File: config.mk
export PLATFORM = ihp-sg13g2
export DESIGN_NAME = stream_decoder
export DESIGN_NICKNAME = d
export VERILOG_FILES = /design/src/rtl/stream_decoder.sv
export SDC_FILE = /design/constraint.sdc
export NUM_CORES = 1
export LEC_CHECK = 0
export ABC_CLOCK_PERIOD_IN_PS = 3200
export BUFFER_PORTS_ARGS = -buffer_cell sg13g2_buf_1
export CAP_MARGIN = 5
export CORE_MARGIN = 18
export CORE_UTILIZATION = 42
export DETAILED_ROUTE_END_ITERATION = 8
export SYNTH_ARGS = -nofsm -noshare
export SYNTH_HDL_FRONTEND = slang
export SYNTH_SLANG_ARGS = --single-unit
File: constraint.sdc
create_clock -name clk -period 3.2 [get_ports clk]
set_clock_uncertainty 0.1 [all_clocks]
set_input_delay 0.16 -clock clk [delete_from_list [all_inputs] [get_ports clk]]
set_output_delay 0.16 -clock clk [all_outputs]
set_load 0.01 [all_outputs]
File: src/rtl/stream_decoder.sv
// ---------------------------------------------------------------------------
// stream_decoder
//
// Converts a unipolar stochastic bitstream back into a binary count. After a
// start request the block waits SKIP cycles so upstream generator and neuron
// pipeline registers can flush, then counts the ones present on bit_in over a
// window of 2^WINDOW_BITS cycles. The result is presented on a valid/ready
// handshake and held until the consumer accepts it.
//
// Ports
//   clk        in   rising-edge clock
//   n_rst      in   asynchronous active-low reset
//   bit_in     in   stochastic bitstream, one bit per cycle
//   start      in   request a new measurement (accepted in IDLE, or in HOLD
//                   on the handshake edge for back-to-back operation)
//   out_ready  in   consumer accepts value
//   value      out  count of ones in the window, 0 .. 2^WINDOW_BITS
//   out_valid  out  value is valid
//   busy       out  high whenever the decoder is not idle
//
// All outputs come straight from registers.
// ---------------------------------------------------------------------------
module stream_decoder #(
   parameter int WINDOW_BITS = 8,
   parameter int SKIP        = 2
) (
   input  logic                   clk,
   input  logic                   n_rst,
   input  logic                   bit_in,
   input  logic                   start,
   input  logic                   out_ready,
   output logic [WINDOW_BITS:0]   value,
   output logic                   out_valid,
   output logic                   busy
);

   localparam logic [1:0] ST_IDLE   = 2'd0;
   localparam logic [1:0] ST_SETTLE = 2'd1;
   localparam logic [1:0] ST_COUNT  = 2'd2;
   localparam logic [1:0] ST_HOLD   = 2'd3;

   // With no settle period a measurement starts sampling on the very next edge.
   localparam logic [1:0] ST_FIRST = (SKIP > 0) ? ST_SETTLE : ST_COUNT;

   // Skip counter must be able to hold the value SKIP (it increments on every
   // settle edge, including the last one); keep at least one bit for SKIP=0.
   localparam int                SKIP_W      = (SKIP > 0) ? $clog2(SKIP + 1) : 1;
   localparam logic [SKIP_W-1:0] SKIP_LAST   = SKIP_W'((SKIP > 0) ? SKIP - 1 : 0);
   localparam logic [WINDOW_BITS-1:0] SAMPLE_LAST = '1;

   logic [1:0]             r_state;
   logic [SKIP_W-1:0]      r_skip_cnt;
   logic [WINDOW_BITS-1:0] r_sample_cnt;
   logic [WINDOW_BITS:0]   r_acc;
   logic [WINDOW_BITS:0]   r_value;
   logic                   r_out_valid;
   logic                   r_busy;

   logic                   w_accept;
   logic [WINDOW_BITS:0]   w_acc_next;

   // A start is only honoured when nothing is in flight: from IDLE, or on the
   // edge that completes the HOLD handshake. Starts during SETTLE/COUNT are
   // dropped, not queued.
   assign w_accept   = start && ((r_state == ST_IDLE) ||
                                 ((r_state == ST_HOLD) && out_ready));

   // The accumulator is one bit wider than the sample counter, so a window of
   // all ones lands exactly on 2^WINDOW_BITS without wrapping.
   assign w_acc_next = r_acc + {{WINDOW_BITS{1'b0}}, bit_in};

   // NOTE: every register here is written with non-blocking assignments so all
   // of them update together from the values present before the edge; blocking
   // assignments would let later lines see half-updated state.
   always_ff @(posedge clk or negedge n_rst) begin
      if (!n_rst) begin
         // NOTE: the reset clears every piece of state, including the counters
         // and accumulator, so an aborted window leaves no residue behind.
         r_state      <= ST_IDLE;
         r_skip_cnt   <= '0;
         r_sample_cnt <= '0;
         r_acc        <= '0;
         r_value      <= '0;
         r_out_valid  <= 1'b0;
         r_busy       <= 1'b0;
      end else begin
         case (r_state)
            ST_IDLE: begin
               // Leaving IDLE is handled by the w_accept block below.
            end

            ST_SETTLE: begin
               // bit_in is deliberately ignored while the pipeline flushes.
               r_skip_cnt <= r_skip_cnt + 1'b1;
               if (r_skip_cnt == SKIP_LAST) begin
                  r_state <= ST_COUNT;
               end
            end

            ST_COUNT: begin
               r_acc        <= w_acc_next;
               r_sample_cnt <= r_sample_cnt + 1'b1;   // wraps to 0 on the terminal edge
               if (r_sample_cnt == SAMPLE_LAST) begin
                  // Include the bit on the terminal edge itself.
                  r_value     <= w_acc_next;
                  r_out_valid <= 1'b1;
                  r_state     <= ST_HOLD;
               end
            end

            ST_HOLD: begin
               if (out_ready) begin
                  r_out_valid <= 1'b0;
                  r_state     <= ST_IDLE;
                  r_busy      <= 1'b0;
               end
            end

            default: begin
               r_state <= ST_IDLE;
               r_busy  <= 1'b0;
            end
         endcase

         // Accepting a start overrides whatever the case above chose, which
         // is how a HOLD handshake with start=1 chains straight into the next
         // measurement. value keeps its last result until the next terminal
         // edge overwrites it.
         if (w_accept) begin
            r_state      <= ST_FIRST;
            r_busy       <= 1'b1;
            r_skip_cnt   <= '0;
            r_sample_cnt <= '0;
            r_acc        <= '0;
         end
      end
   end

   assign value     = r_value;
   assign out_valid = r_out_valid;
   assign busy      = r_busy;

endmodule

==> impl_summary.log, run 1 <==
INFO  metric floorplan.die.width = approximately 120 um
INFO  metric average_instance_area_after_synthesis = ~17 um^2
INFO  metric setup-tns-final = 0 ps
INFO  metric clock-root-buffer = sg13g2_buf_4
INFO  metric grt_antenna_before_repair = 0
INFO  metric cts_inserted_buffers = 9
INFO  metric holdBufCountCts = 0
INFO  metric grt_pass1_wl = 7480 um
INFO  metric final_period_minus_worst_setup_slack = 1530 ps
INFO  metric ys_top_cells_by_area = sg13g2_dfrbpq_1 (53%), sg13g2_nor2_1 (5.9%), sg13g2_xnor2_1 (4.4%), sg13g2_a21oi_1 (4.3%), sg13g2_o21ai_1 (4.3%)
INFO  metric via_count_of_the_first_global_routing_pass = 1296
INFO  metric synth_top_cells_by_count = sg13g2_dfrbpq_1 (32), sg13g2_nor2_1 (24), sg13g2_a21oi_1 (14), sg13g2_o21ai_1 (14), sg13g2_nand2_1 (12)
INFO  metric rr_startpoint = r_sample_cnt[4]
INFO  metric rsz0062_at_grt = false
INFO  metric insertedDiodeCount = 0
INFO  metric tap_cells = 0
INFO  metric route.final.wire_length = 4550 um
INFO  metric clk-insertion-delay-late = about 230 ps
INFO  metric ir_drop = roughly 0.0029 V
INFO  metric number_of_distinct_standard_cells_referenced_by_the_synthesized_netlist = 24
INFO  metric critical_path_peak_fanout = 8
INFO  metric hold_viol_final = 0
INFO  metric drtAntennaViolNets = 0
INFO  metric ff2ff_setup_slack = around 1700 ps
INFO  metric drt-wirelength-per-cell = ~22 um
INFO  metric synthCells = ~170
INFO  metric routed_via_density = 6.28
INFO  metric core_area = ~0.0066 mm^2
INFO  metric dieHeight = 120 um
INFO  metric setup.worst_path.class = reg -> reg
INFO  metric largest_net_degree_at_the_start_of_global_routing = 9
INFO  metric clk_transition_reported_paths = ~40 ps
INFO  metric outcome = finished clean
INFO  metric synth.cell_area = ~0.0029 mm^2
INFO  metric worstHoldStart = bit_in
INFO  metric area_delta_synth_final = 8.82%
INFO  metric max_freq = approximately 660 MHz
INFO  metric num-nets-final = 210
INFO  metric yosysMostFrequentCell = sg13g2_dfrbpq_1
INFO  metric wl_metal4 = 32 um
INFO  metric initial_core_util = 44.6%
INFO  metric arrival = 1520 ps
INFO  metric core.rowCount = 21
INFO  metric cts_tree = done
INFO  metric min_delay_path_depth = 3
INFO  metric count_of_pins_on_the_block_boundary = 16
INFO  metric cpMaxStageDelayCell = sg13g2_nor4_2
INFO  metric vias = 1275
INFO  metric netlist.top_cell.by_area = sg13g2_dfrbpq_1
INFO  metric cts_setup_buffers = 0
INFO  metric ys.flop_type = sg13g2_dfrbpq_1
INFO  metric final-instance-count-excl-fill = a little over 200
INFO  metric critPathRequiredTime = 3200 ps
INFO  metric cts_htree_levels = 3
INFO  metric dr_wl_metal3 = 1900 um
INFO  metric max_cap_violations = 0
INFO  metric die_area = 0.0143 mm^2
INFO  metric synth.top_cell.area_share = 53.3%
INFO  metric dp_hpwl = ~3400 um
INFO  metric reg2regPathDepth = 6
INFO  metric mappedNetlistNets = 179
INFO  metric detail_route.iter0.violations = 56
INFO  metric fanout_violations = 0
INFO  metric final.setup.worst_slack = 1670 ps
INFO  metric utilization = 48.6%
INFO  metric yosys_warnings = 1
INFO  metric metal2_length = 2610 um
INFO  metric whs = between 90 and 100 ps
INFO  metric number_of_synthesized_register_bits = 32
INFO  metric critical_path.most_common_cell = sg13g2_buf_1
INFO  metric detailedRoute.firstPassIterationCount = 4
INFO  metric place_congestion = 0.448
INFO  metric remaining_drc_errors = 0
INFO  metric min_delay_worst_endpoint = r_acc[0]
INFO  metric post_cts_sizing = 0
INFO  metric track_usage = between 4 and 5%
INFO  metric worst_reg2reg_path_endpoint = value[5]
INFO  metric dp_worst_setup_slack = 1680 ps
INFO  metric powerDensity = 329 mW/mm^2
INFO  metric proportion_of_layout_cells_with_a_drive_suffix_above_1 = 4.93%
INFO  metric globalRouteOverflowTotal = 0
INFO  metric filler_instances = 390
INFO  metric dpl.cell_count = 194
INFO  metric report.final.slew_viol_count = 0
INFO  metric worst_hold_path_type = in -> reg
INFO  metric transition_time_of_the_tightest_slew_check_pin = about 320 ps
INFO  metric cts_sinks = 32
INFO  metric finalCritPeriodShare = 47.7%
INFO  metric port_buffers = 15
INFO  metric sequential_area_share_after_synthesis = around 53%
INFO  metric finalSetupViolations = 0
INFO  metric cts_max_path_buffers = 2
INFO  metric worst_setup_path_start_kind = flop
INFO  metric worst_slew_margin_rel = 87.4%
INFO  metric leakagePower = 223 nW
INFO  metric end_kind = flop
INFO  metric worst_path_largest_cell_delay = 360 ps
INFO  metric worst_path_cell_trace = nand4_1, nor4_2, buf_1, buf_1, nor2_1, a21oi_1
[registers in the layout (all words and copies together) (netlist names)]
register / count
busy: 1
out_valid: 1
r_acc: 9
r_sample_cnt: 8
r_skip_cnt: 2
r_state: 2
value: 9
[critical path, delay by kind of cell, from the launching register on]
kind / cells / cell delay, ps
AOI/OAI and AO/OA: 1 / 70
buffers and inverters: 2 / 340
and+or+nand+nor: 3 / 680
DFF: 1 / 200
[final cells by class]
| type | count | area [um^2] | share of cell area (%) |
|---|---|---|---|
| repair buffers | 28 | 203 | 6.35 |
| clock buffers | 9 | 131 | 4.08 |
| flip-flops and latches | 32 | 1570 | 49.0 |
| inverters | 7 | 38.1 | 1.19 |
| multi-input cells | 127 | 1260 | 39.4 |
[worst max-delay path by stage]
stage                      to  cells past startpoint             from  slack (ps)
floorplan           out_valid                      4  r_sample_cnt[4]        1970
global placement     value[6]                      6  r_sample_cnt[4]        1730
detailed placement   value[5]                      6  r_sample_cnt[4]        1680
CTS                  value[5]                      6  r_sample_cnt[2]        1650
global route         value[5]                      6  r_sample_cnt[3]        1480
finish               value[5]                      6  r_sample_cnt[4]        1670
[logic make-up after synthesis]
group / count (synthesis) / share of synthesized area (%)
compound gates: 40 / 13.7
xor+xnor: 17 / 8.38
buf+inv: 15 / 3.82
flops: 32 / 53.3
simple gates: 70 / 20.8
[routing by layer]
layer / share of wire (%) / track usage, %
Metal5: 0 / 0
Metal4: 0.70 / 0
Metal3: 42 / 6.91
Metal2: 57 / 13.6
[placed cells by master (no fill, tap or decap)]
master	instances
sg13g2_dfrbpq_1	32
sg13g2_buf_1	28
sg13g2_nor2_1	24
sg13g2_o21ai_1	14
sg13g2_a21oi_1	14
sg13g2_nand2_1	12
sg13g2_xnor2_1	9
sg13g2_a21o_1	9
sg13g2_buf_4	9
sg13g2_xor2_1	8
sg13g2_inv_1	7
sg13g2_nor3_1	7
sg13g2_nand3_1	6
sg13g2_nand4_1	5
sg13g2_nand2b_1	3
sg13g2_nor2b_1	3
sg13g2_and2_1	3
sg13g2_nor4_1	2
sg13g2_and4_1	2
sg13g2_a22oi_1	2
sg13g2_or2_1	1
sg13g2_nor4_2	1
sg13g2_a221oi_1	1
sg13g2_or4_1	1
[power breakdown]
group	internal, mW	switching [mW]	total [mW]
Clock	0.103	0.0927	0.195
Sequential	0.603	0.0351	0.639
Combinational	0.0873	0.132	0.219
Total	0.793	0.259	1.05
[per-stage QoR]
step                      area, um^2  power, mW
after floorplan                 2940      0.804
after global placement          3070      0.856
after detailed placement        3070      0.864
after CTS                       3200       1.06
after global routing            3200       1.11
final                           3200       1.05
No activity file was read; power rests on OpenSTA's default activity.
==> inputs of run 2 (changes only) <==
--- a/config.mk
+++ b/config.mk
@@ -5,7 +5,8 @@
 export SDC_FILE = /design/constraint.sdc
 export NUM_CORES = 1
 export LEC_CHECK = 0
-export ABC_CLOCK_PERIOD_IN_PS = 3200
+export ABC_AREA = 1
+export ABC_CLOCK_PERIOD_IN_PS = 1600
 export BUFFER_PORTS_ARGS = -buffer_cell sg13g2_buf_1
 export CAP_MARGIN = 5
 export CORE_MARGIN = 18
==> constraint.sdc (replaced) <==
create_clock -name clk -period 1.6 [get_ports clk]
set_clock_uncertainty 0.1 [all_clocks]
set_input_delay 0.08 -clock clk [delete_from_list [all_inputs] [get_ports clk]]
set_output_delay 0.08 -clock clk [all_outputs]
set_load 0.01 [all_outputs]
==> impl_summary.log, run 2 <==
INFO  metric synth_xor_area_share = 2.71% (was 8.38%)
INFO  metric tap_cells = 0 (unchanged)
INFO  metric finalSetupViolations = 0 (unchanged)
INFO  metric mappedNetlistNets = 163 (was 179)
INFO  metric area_delta_synth_final = 11.0% (was 8.82%)
INFO  metric drt-wirelength-per-cell = 20.2 um (was 22.4 um)
INFO  metric finish.instance_area = 0.00297 mm^2 (was 0.00320 mm^2)
INFO  metric routed_via_density = 5.56 (was 6.28)
INFO  metric metal2_length = 2210 um (was 2610 um)
INFO  metric synthSimpleGateAreaFrac = 24.1% (was 20.8%)
INFO  metric rsz0062_at_grt = false (unchanged)
INFO  metric detail_route.iter0.violations = 71 (was 56)
INFO  metric grt_pass1_wl = 6420 um (was 7480 um)
INFO  metric leakagePower = 200 nW (was 223 nW)
INFO  metric sequential_area_share_after_synthesis = 58.5% (was 53.3%)
INFO  metric wl_metal4 = 14 um (was 32 um)
INFO  metric remaining_drc_errors = 0 (unchanged)
INFO  metric synth.cell_area = 0.00268 mm^2 (was 0.00294 mm^2)
INFO  metric synth_compound_area_share = 6.36% (was 13.7%)
INFO  metric globalRouteOverflowTotal = 0 (unchanged)
INFO  metric port_buffers = 15 (unchanged)
INFO  metric route.top_layer_used = Metal4 (unchanged)
INFO  metric seq_power_share = 64.0% (was 60.6%)
INFO  metric combinationalPowerShare = 18.2% (was 20.8%)
INFO  metric core_area = 0.00599 mm^2 (was 0.00659 mm^2)
INFO  metric dp_hpwl = 2970 um (was 3410 um)
INFO  metric cts_sinks = 32 (unchanged)
INFO  metric route.final.wire_length = 3810 um (was 4550 um)
INFO  metric yosys_warnings = 1 (unchanged)
INFO  metric core.rowCount = 20 (was 21)
INFO  metric ir_drop = 0.0101 V (was 0.00292 V)
INFO  metric number_of_synthesized_register_bits = 32 (unchanged)
INFO  metric netlist.top_cell.by_area = sg13g2_dfrbpq_1 (unchanged)
INFO  metric max_freq = 750 MHz (was 655 MHz)
INFO  metric p_switching = 479 uW (was 259 uW)
INFO  metric num-nets-final = 196 (was 210)
INFO  metric worst_slew_margin_rel = 90.1% (was 87.4%)
INFO  metric finalCritPeriodShare = 83.4% (was 47.7%)
INFO  metric switching_share = 22.8% (was 24.6%)
INFO  metric layout.cells.most_common = sg13g2_dfrbpq_1 (unchanged)
INFO  metric yosysMostFrequentCell = sg13g2_dfrbpq_1 (unchanged)
INFO  metric synth.mux.area_fraction = 2.71% (was 0%)
INFO  metric critical_path_peak_fanout = 8 (unchanged)
INFO  metric insertedDiodeCount = 0 (unchanged)
INFO  metric clock-root-buffer = sg13g2_buf_4 (unchanged)
INFO  metric initial_core_util = 44.8% (was 44.6%)
INFO  metric setup.worst_path.class = reg -> reg (unchanged)
INFO  metric placed_area = 0.00283 mm^2 (was 0.00307 mm^2)
INFO  metric fanout_violations = 0 (unchanged)
INFO  metric clk_transition_reported_paths = 30 ps (was 40 ps)
INFO  metric track_usage = 4.32% (was 4.91%)
INFO  metric transition_time_of_the_tightest_slew_check_pin = 249 ps (was 316 ps)
INFO  metric outcome = finished clean (unchanged)
INFO  metric critPathRequiredTime = 1580 ps (was 3200 ps)
INFO  metric floorplan.die.width = 116 um (was 120 um)
INFO  metric arrival = 1320 ps (was 1520 ps)
INFO  metric cts_max_path_buffers = 2 (unchanged)
INFO  metric via_count_of_the_first_global_routing_pass = 1107 (was 1296)
INFO  metric p_int = 1.62 mW (was 793 uW)
INFO  metric cts_inserted_buffers = 9 (unchanged)
INFO  metric ys.flop_type = sg13g2_dfrbpq_1 (unchanged)
INFO  metric proportion_of_layout_cells_with_a_drive_suffix_above_1 = 13.2% (was 4.93%)
INFO  metric synth.top_cell.area_share = 58.5% (was 53.3%)
INFO  metric number_of_distinct_standard_cells_referenced_by_the_synthesized_netlist = 22 (was 24)
INFO  metric count_of_pins_on_the_block_boundary = 16 (unchanged)
INFO  metric grt_antenna_before_repair = 0 (unchanged)
INFO  metric detailedRoute.firstPassIterationCount = 4 (unchanged)
INFO  metric dieHeight = 116 um (was 120 um)
INFO  metric filler_instances = 354 (was 390)
INFO  metric synth_top_cells_by_count = sg13g2_dfrbpq_1 (32), sg13g2_inv_1 (21), sg13g2_nand2_1 (21) (was sg13g2_dfrbpq_1 (32), sg13g2_nor2_1 (24), sg13g2_a21oi_1 (14), sg13g2_o21ai_1 (14), sg13g2_nand2_1 (12))
INFO  metric max_cap_violations = 0 (unchanged)
INFO  metric dr_wl_metal3 = 1590 um (was 1900 um)
INFO  metric commonest_cells_after_routing_fill_and_taps_aside = sg13g2_dfrbpq_1 (32), sg13g2_buf_1 (22), sg13g2_inv_1 (21), sg13g2_nand2_1 (21), sg13g2_nor2_1 (19) (was sg13g2_dfrbpq_1 (32), sg13g2_buf_1 (28), sg13g2_nor2_1 (24))
INFO  metric cts_htree_levels = 3 (unchanged)
INFO  metric main_combinational_cell_family_by_area_after_synthesis = simple AND/OR/NAND/NOR gates (unchanged)
INFO  metric end_kind = flop (unchanged)
INFO  metric synthCells = 158 (was 174)
INFO  metric clk-insertion-delay-late = 220 ps (was 230 ps)
INFO  metric cts_setup_buffers = 0 (unchanged)
INFO  metric worst_hold_path_type = in -> async (was in -> reg)
INFO  metric ys_top_cells_by_area = sg13g2_dfrbpq_1 (58%), sg13g2_nand2_1 (5.7%), sg13g2_nor2_1 (5.1%), sg13g2_o21ai_1 (5.1%), sg13g2_inv_1 (4.3%) (was sg13g2_dfrbpq_1 (53%), sg13g2_nor2_1 (5.9%), sg13g2_xnor2_1 (4.4%), sg13g2_a21oi_1 (4.3%), sg13g2_o21ai_1 (4.3%))
INFO  metric powerDensity = 706 mW/mm^2 (was 329 mW/mm^2)
INFO  metric vias = 1050 (was 1275)
INFO  metric final_period_minus_worst_setup_slack = 1330 ps (was 1530 ps)
INFO  metric largest_net_degree_at_the_start_of_global_routing = 9 (unchanged)
INFO  metric share_clk_of_total_power = 17.8% (was 18.6%)
INFO  metric report.final.slew_viol_count = 0 (unchanged)
INFO  metric cts_tree = done (unchanged)
INFO  metric average_instance_area_after_synthesis = 17.0 um^2 (was 16.9 um^2)
INFO  metric hold_viol_final = 0 (unchanged)
INFO  metric setup-tns-final = 0 ps (unchanged)
INFO  metric worst_setup_path_start_kind = flop (unchanged)
INFO  metric die_area = 0.0134 mm^2 (was 0.0143 mm^2)
INFO  metric drtAntennaViolNets = 0 (unchanged)
INFO  metric place_congestion = 0.460 (was 0.448)
-- run 2: changes by cell type after synthesis, moves of 5 or more --
cell	previous run	this run
sg13g2_nand2_2	0	7
sg13g2_inv_1	7	21
sg13g2_a21o_1	9	2
sg13g2_nor2_1	24	19
sg13g2_xor2_1	8	2
sg13g2_xnor2_1	9	3
sg13g2_buf_1	7	1
sg13g2_nand2_1	12	21
sg13g2_a21oi_1	14	1
-- run 2: layout make-up --
class	instances	area [um^2]	share of cell area [%]
flip-flops and latches	32	1570	52.7
multi-input cells	101	962	32.3
repair buffers	24	185	6.22
clock buffers	9	131	4.39
inverters	23	129	4.33
-- run 2: cells by family after synthesis --
group           count (synthesis)
xor+xnor                        5
mux                             4
simple gates                   74
flops                          32
compound gates                 18
buf+inv                        25
-- run 2: metal layers --
metal	up-vias	GRT usage, %
Metal5	-	0
Metal4	0	0
Metal3	4	6.39
Metal2	450	11.6
Metal1	596	-
-- run 2: stage by stage --
stage | cells | setup slack (ps) | total power, mW | util [%] | hold slack, ps
after CTS | 189 | 257 | 2.12 | 49.7 | 49.9
after global routing | 189 | 130 | 2.21 | 49.7 | 53.4
after global placement | 179 | 335 | 1.72 | 47.2 | 177
final | 189 | 266 | 2.10 | 49.7 | 55.8
after floorplan | 158 | 501 | 1.62 | - | 77.0
after detailed placement | 179 | 286 | 1.74 | 47.2 | 180
-- run 2: path summary, 6_finish.rpt --
kind | from | endpoint | slack, ps | cells after the start
setup reg to reg | r_sample_cnt[0] | value[6] | 270 | 7
max in group asynchronous | n_rst | r_acc[1] | 870 | 3
hold / removal | n_rst | r_acc[8] | 60 | 1
setup / recovery | r_sample_cnt[0] | value[6] | 270 | 7
hold reg to reg | value[3] | value[3] | 190 | 2
min in group clk | bit_in | r_acc[0] | 60 | 4
-- run 2: what timing repair did --
action,in CTS,in global routing
setup endpoints to repair,0,0
hold endpoints to repair,1,0
hold buffers,1,0
gates resized for setup,0,0
-- run 2: power groups by stage --
stage | Clock [mW] | Sequential, mW | Combinational [mW]
after global routing | 0.423 | 1.36 | 0.435
after CTS | 0.386 | 1.34 | 0.390
after global placement | 0 | 1.35 | 0.374
after floorplan | 0 | 1.34 | 0.278
after detailed placement | 0 | 1.36 | 0.384
final | 0.374 | 1.34 | 0.382
-- run 2: critical path, cell delays in order, from the launching register on --
cell and delay (ps):
sg13g2_dfrbpq_1 200, sg13g2_nand2_1 110, sg13g2_nor3_1 130, sg13g2_nand2_1 100, sg13g2_nor2b_2 90, sg13g2_nand2_2 170
sg13g2_buf_1 180, sg13g2_o21ai_1 120
